$ cat config.mk
export PLATFORM = asap7
export DESIGN_NAME = vga_sync_monitor
export DESIGN_NICKNAME = d
export VERILOG_FILES = /design/src/rtl/vga_sync_monitor.sv
export SDC_FILE = /design/constraint.sdc
export NUM_CORES = 1
export LEC_CHECK = 0
export BUFFER_PORTS_ARGS = -buffer_cell BUFx2_ASAP7_75t_R
export CELL_PAD_IN_SITES_DETAIL_PLACEMENT = 1
export CELL_PAD_IN_SITES_GLOBAL_PLACEMENT = 1
export CORE_MARGIN = 1
export CORE_UTILIZATION = 41
export CORNER = BC
export CTS_CLUSTER_DIAMETER = 15
export DETAILED_ROUTE_END_ITERATION = 8
export PLACE_DENSITY = 0.88
export SKIP_CTS_REPAIR_TIMING = 1
export SYNTH_ARGS = -nofsm -noshare
export SYNTH_HDL_FRONTEND = slang
export SYNTH_SLANG_ARGS = --single-unit
export TNS_END_PERCENT = 100
$ cat constraint.sdc
# times in ps, capacitances in fF
create_clock -name vgaclk -period 220 [get_ports vgaclk]
set_input_delay 11 -clock vgaclk [delete_from_list [all_inputs] [get_ports vgaclk]]
set_output_delay 11 -clock vgaclk [all_outputs]
set_load 2 [all_outputs]
$ cat src/rtl/vga_sync_monitor.sv
// vga_sync_monitor: receive-side checker for a VGA sync stream. Measures line
// and frame periods, runs a lock FSM and, once locked, recovers x/y/de.
// Optional blank_b cross-check is built when VGA_MON_BLANK_CHECK_EN is defined.
module vga_sync_monitor #(
  parameter int unsigned H_TOTAL     = 800,
  parameter int unsigned V_TOTAL     = 525,
  parameter int unsigned H_START     = 144,
  parameter int unsigned V_START     = 35,
  parameter int unsigned H_ACTIVE    = 640,
  parameter int unsigned V_ACTIVE    = 480,
  parameter int unsigned LOCK_FRAMES = 2
) (
  input  logic        vgaclk,
  input  logic        rst_n,
  input  logic        hsync,
  input  logic        vsync,
  input  logic        blank_b,
  output logic [9:0]  x,
  output logic [9:0]  y,
  output logic        de,
  output logic        frame_start,
  output logic        locked,
  output logic [10:0] h_total,
  output logic [9:0]  v_total,
  output logic [7:0]  err_count,
  output logic        blank_err
);

  localparam logic [1:0] ST_SEARCH = 2'd0;
  localparam logic [1:0] ST_VERIFY = 2'd1;
  localparam logic [1:0] ST_LOCKED = 2'd2;

  localparam int unsigned GW = (LOCK_FRAMES > 1) ? $clog2(LOCK_FRAMES) : 1;
  localparam logic [GW-1:0] GOOD_LAST = GW'(LOCK_FRAMES - 1);

  localparam logic [10:0] H_TOTAL_W = 11'(H_TOTAL);
  localparam logic [9:0]  V_TOTAL_W = 10'(V_TOTAL);
  localparam logic [10:0] HS_LO     = 11'(H_START);
  localparam logic [10:0] HS_HI     = 11'(H_START + H_ACTIVE);
  localparam logic [9:0]  VS_LO     = 10'(V_START);
  localparam logic [9:0]  VS_HI     = 10'(V_START + V_ACTIVE);

  logic          hs_q, vs_q;
  logic          hs_fall, vs_fall;
  logic [10:0]   hcnt_q, hcnt_d, hcnt_p1, hpos;
  logic          h_valid_q, h_valid_d;
  logic [10:0]   h_total_q, h_total_d;
  logic [9:0]    vline_q, vline_d;
  logic [9:0]    v_total_q, v_total_d;
  logic          line_err_q, line_err_d;
  logic          sync_lost, line_error, bad_frame;
  logic [1:0]    state_q, state_d;
  logic [GW-1:0] good_q, good_d;
  logic          lock_loss, blank_inc;
  logic [7:0]    err_count_q, err_count_d;
  logic          win;
  logic [9:0]    x_q, x_d, y_q, y_d;
  logic          de_q, de_d, fs_q, fs_d;

  // Sync edge detection and horizontal/vertical period measurement.
  always_comb begin
    hs_fall    = hs_q & ~hsync;
    vs_fall    = vs_q & ~vsync;
    hcnt_p1    = hcnt_q + 11'd1;
    hpos       = hs_fall ? '0 : hcnt_p1;
    // A falling hsync on the saturated cycle counts as a resync, not a timeout.
    sync_lost  = (hcnt_q == '1) && !hs_fall;
    line_error = hs_fall && h_valid_q && (hcnt_p1 != H_TOTAL_W);
    bad_frame  = (vline_q != V_TOTAL_W) || line_err_q || line_error;

    hcnt_d     = hs_fall ? '0 : ((hcnt_q == '1) ? hcnt_q : hcnt_p1);
    h_valid_d  = hs_fall ? 1'b1 : (sync_lost ? 1'b0 : h_valid_q);
    h_total_d  = (hs_fall && h_valid_q) ? hcnt_p1 : h_total_q;
    vline_d    = vs_fall ? '0 : (hs_fall ? vline_q + 10'd1 : vline_q);
    v_total_d  = vs_fall ? vline_q : v_total_q;
    line_err_d = vs_fall ? 1'b0 : (line_err_q | line_error);
  end

  // Lock state machine and saturating error counter.
  always_comb begin
    state_d   = state_q;
    good_d    = good_q;
    lock_loss = 1'b0;
    case (state_q)
      ST_SEARCH: begin
        if (vs_fall) begin
          state_d = ST_VERIFY;
          good_d  = '0;
        end
      end
      ST_VERIFY: begin
        if (vs_fall) begin
          if (bad_frame) begin
            good_d = '0;
          end else if (good_q == GOOD_LAST) begin
            state_d = ST_LOCKED;
            good_d  = '0;
          end else begin
            good_d = good_q + 1'b1;
          end
        end
      end
      ST_LOCKED: begin
        if (line_error || (vs_fall && bad_frame)) begin
          state_d   = ST_VERIFY;
          good_d    = '0;
          lock_loss = 1'b1;
        end
      end
      default: begin
        state_d = ST_SEARCH;
        good_d  = '0;
      end
    endcase
    if (sync_lost) begin
      state_d   = ST_SEARCH;
      good_d    = '0;
      lock_loss = (state_q == ST_LOCKED);
    end
    err_count_d = err_count_q;
    if ((lock_loss || blank_inc) && (err_count_q != '1)) begin
      err_count_d = err_count_q + 8'd1;
    end
  end

  // Active-window recovery feeding the registered coordinate outputs.
  always_comb begin
    win  = (state_q == ST_LOCKED) &&
           (hpos >= HS_LO) && (hpos < HS_HI) &&
           (vline_q >= VS_LO) && (vline_q < VS_HI);
    de_d = win;
    x_d  = win ? 10'(hpos - HS_LO) : '0;
    y_d  = win ? (vline_q - VS_LO) : '0;
    fs_d = (state_q == ST_LOCKED) && vs_fall;
  end

  // State registers with synchronous active-low reset.
  always_ff @(posedge vgaclk) begin
    if (!rst_n) begin
      hs_q        <= 1'b0;
      vs_q        <= 1'b0;
      hcnt_q      <= '0;
      h_valid_q   <= 1'b0;
      h_total_q   <= '0;
      vline_q     <= '0;
      v_total_q   <= '0;
      line_err_q  <= 1'b0;
      state_q     <= ST_SEARCH;
      good_q      <= '0;
      err_count_q <= '0;
      x_q         <= '0;
      y_q         <= '0;
      de_q        <= 1'b0;
      fs_q        <= 1'b0;
    end else begin
      hs_q        <= hsync;
      vs_q        <= vsync;
      hcnt_q      <= hcnt_d;
      h_valid_q   <= h_valid_d;
      h_total_q   <= h_total_d;
      vline_q     <= vline_d;
      v_total_q   <= v_total_d;
      line_err_q  <= line_err_d;
      state_q     <= state_d;
      good_q      <= good_d;
      err_count_q <= err_count_d;
      x_q         <= x_d;
      y_q         <= y_d;
      de_q        <= de_d;
      fs_q        <= fs_d;
    end
  end

`ifdef VGA_MON_BLANK_CHECK_EN
  logic mismatch, blank_seen_q, blank_seen_d, blank_err_q, blank_err_d;

  // blank_b versus recovered window; one error count per offending line.
  always_comb begin
    mismatch     = (state_q == ST_LOCKED) && (blank_b != win);
    blank_inc    = mismatch && (hs_fall || !blank_seen_q);
    blank_seen_d = hs_fall ? mismatch : (blank_seen_q | mismatch);
    blank_err_d  = blank_err_q | mismatch;
  end

  // Blank-check flags; blank_err is sticky until reset.
  always_ff @(posedge vgaclk) begin
    if (!rst_n) begin
      blank_seen_q <= 1'b0;
      blank_err_q  <= 1'b0;
    end else begin
      blank_seen_q <= blank_seen_d;
      blank_err_q  <= blank_err_d;
    end
  end

  assign blank_err = blank_err_q;
`else
  logic unused_blank;
  assign unused_blank = blank_b;
  assign blank_inc    = 1'b0;
  assign blank_err    = 1'b0;
`endif

  assign x           = x_q;
  assign y           = y_q;
  assign de          = de_q;
  assign frame_start = fs_q;
  assign locked      = (state_q == ST_LOCKED);
  assign h_total     = h_total_q;
  assign v_total     = v_total_q;
  assign err_count   = err_count_q;

endmodule

==> results.cfg <==
[run_status]
run_status = finished, final reports clean

[timing]
final_min_period_over_clock_period_pct = 97.7
minimum_clock_period_after_layout_ps = 215
final.hold.worst_slack_ps = 13.5
final_hold_viol_count = 0
worst-slew-pin-transition_ps = 105
maxSlewViolCount = 0
post-route-worst-setup-slack_ps = 5.02
worst_slew_margin_rel_pct = 67.3
maxClockFrequency_mhz = 4650
clock_skew_ps = 3.41
setup_viol_count_final = 0

[detailed_routing]
drt-pass1-iter-count = 4
drt_iter0_drc = 48
num_vias = 3649
route.detailed.wl_per_inst_um = 1.76
drtAntennaViolNets = 0
drc = 0
mean_number_of_vias_per_cell = 6.27
wl_um = 1030

[setup_path]
worstPathMaxFanout = 12
reg2reg_setup_slack_ps = 5
max_stage_delay_ps = 44
timing.critical_path.cells = OR5x1, OR4x2, NAND2x1, AO31x2, BUFx3, OAI21x1, AOI21x1
endpoint_kind = flop
slowest_stage = OR5x1_ASAP7_75t_R
wp_data_arrival_ps = 253
worst-r2r-cell-count = 7
critical_path.reg2reg.startpoint = err_count[4]
timing.critical_path.required_ps = 258
timing_worst_setup_path_type = reg2reg
endpoint_of_the_most_critical_register_to_register_path = err_count[0]
worst_setup_path_start_kind = flop
worstPathBufferInverterCount = 1
cpLargestDelayFamily = simple AND/OR/NAND/NOR gates

[layout]
finish.net_count = 501
post_route_cells_drive_above_1_share_pct = 46.0
layout-area-overhead-vs-synth_pct = 20.3
n_fill_cell = 860
antenna_cells_inserted = 0
post-route-util_pct = 50.9
design_area_um2 = 63.9
final_cell_count_without_fillers = 582

[synth]
synth.distinct_cells = 37
syn_inst = 403
ys_ff_latch = 79
postSynth.asyncResetShare_pct = 0
synth_top_cells_by_area = DFFHQNx1_ASAP7_75t_R 43%, OA211x2_ASAP7_75t_R 6.2%, INVx1_ASAP7_75t_R 5.0%
synth_flop_cell = DFFHQNx1_ASAP7_75t_R
synthTopCellsByCount = 79 x DFFHQNx1_ASAP7_75t_R, 61 x INVx1_ASAP7_75t_R, 30 x NAND2x1_ASAP7_75t_R
netlist.area_leader.share_pct = 43.4
yosys.area.top_type = DFFHQNx1_ASAP7_75t_R
yosys_warnings = 1
yosys.cell_count.top_type = DFFHQNx1_ASAP7_75t_R
avgSynthCellArea_um2 = 0.132
synth.yosys.seq_area_share_pct = 43.4
synth_area_um2 = 53.1

[clocking]
clock_path_buffers = 2
cts_made_buffers = 9
clkSlewWorstSetupHoldPaths_ps = 19
cts.sink_count = 79
worstSkewPairLatency_ps = 48
htree_num_levels = 3
root_buffer = BUFx4_ASAP7_75t_R
tritoncts = built

[power_and_ir_drop]
power.density_cell_area_nw_per_um2 = 16000
p_leak_nw = 46.4
irDropWorstVdd_mv = 4.67

[placement]
dpl-instance-area_um2 = 61.0
detailed_place_hpwl_um = 790
post-place-cells = 556
buffer_ports.inserted = 55
preCtsSetupSlack_ps = 2.84
final_weighted_congestion_of_routability_driven_global_placement = 0.535

[min_path]
hold_depth = 5
hold_path.startpoint = vsync
hold_path_end = vs_q
holdCritPathClass = in2reg

[global_routing]
track_usage_pct = 7.26
grt_start_max_net_pins = 22
grt_pass1_vias = 3683
globalRoute.totalOverflow = 0
first_pass_grt_wire_length_um = 1660

[run]
cap_viol_max_count = 0

[floorplan]
placement_rows = 41
floorplan.io_pins = 58
dieWidth_um = 13.4
design.die.area_um2 = 179
core_area_um2 = 126
fp.dieH_um = 13.4
floorplan.initialDensity_pct = 42.3
==> power breakdown <==
part	internal (W)	leakage, nW	total (W)	switching [W]
Combinational	0.0000295	31.8	0.0000607	0.0000312
Sequential	0.000550	13.0	0.000556	0.00000606
Clock	0.000218	1.64	0.000404	0.000186
Total	0.000797	46.4	0.00102	0.000223
==> metal layers <==
layer,GRT usage [%],vias up,routed length (um)
M7,0,-,0
M6,0,0,0
M3,16.2,130,558
M4,2.43,44,55
M1,-,1507,-
M2,13.7,1968,378
M5,2.93,0,33
==> cells in the final DEF (no fill, tap or decap), types with 12 or more instances in the layout <==
master,n
AND3x1_ASAP7_75t_R,27
OA21x2_ASAP7_75t_R,23
NOR2x1_ASAP7_75t_R,12
BUFx2_ASAP7_75t_R,64
BUFx3_ASAP7_75t_R,44
NAND2x1_ASAP7_75t_R,30
OAI21x1_ASAP7_75t_R,12
AND2x2_ASAP7_75t_R,17
OA211x2_ASAP7_75t_R,28
INVx1_ASAP7_75t_R,61
DFFHQNx1_ASAP7_75t_R,79
==> layout make-up <==
type | count | area (um2) | area share, %
timing repair buffer | 112 | 9.17 | 14.4
clock buffer | 14 | 1.90 | 2.97
tap | 82 | 2.39 | 3.74
inverter | 61 | 2.67 | 4.18
sequential | 79 | 23.0 | 36.1
tie | 2 | 0.0875 | 0.137
clock inverter | 1 | 0.0729 | 0.114
multi-input combinational | 231 | 24.5 | 38.4
==> metrics by stage <==
stage	setup TNS [ps]	total power, W
2_1_floorplan	-20.7	0.000622
3_3_place_gp	0	0.000632
3_5_place_dp	0	0.000634
4_1_cts	0	0.00102
5_1_grt	-0.205	0.00104
6_report	0	0.00102
==> state kept, by name (all words and copies together) (netlist names), 2 cells and up <==
register	cells
err_count	8
h_total	11
hcnt_q	11
state_q	2
v_total	10
vline_q	10
x	10
y	10
==> cells by family (layout without fill, tap and decap cells) <==
logic type,after synthesis,after routing,synth area share (%)
other cells,1,2,0.0824
buf+inv,92,188,10.3
compound gates,83,83,17.8
simple gates,136,136,24.8
flops,79,79,43.4
xor+xnor,12,12,3.65
==> tightest hold or removal path, cell delays in order <==
cell and delay [ps]:
BUFx2_ASAP7_75t_R 11, BUFx2_ASAP7_75t_R 14, BUFx2_ASAP7_75t_R 13, AND2x2_ASAP7_75t_R 13
BUFx2_ASAP7_75t_R 12
==> worst max path at each step <==
stage                     depth (start not counted)            to  slack, ps          from
final                                             7  err_count[0]          5  err_count[4]
after global routing                              7  err_count[0]       -0.2     hcnt_q[2]
after CTS                                         7  err_count[0]          5     hcnt_q[2]
after detailed placement                          6  err_count[6]          3     hcnt_q[2]
after global placement                            7          x[5]          6     hcnt_q[3]
after floorplan                                   9  err_count[1]         -6     hcnt_q[6]
(Power assumes the default switching activity.)
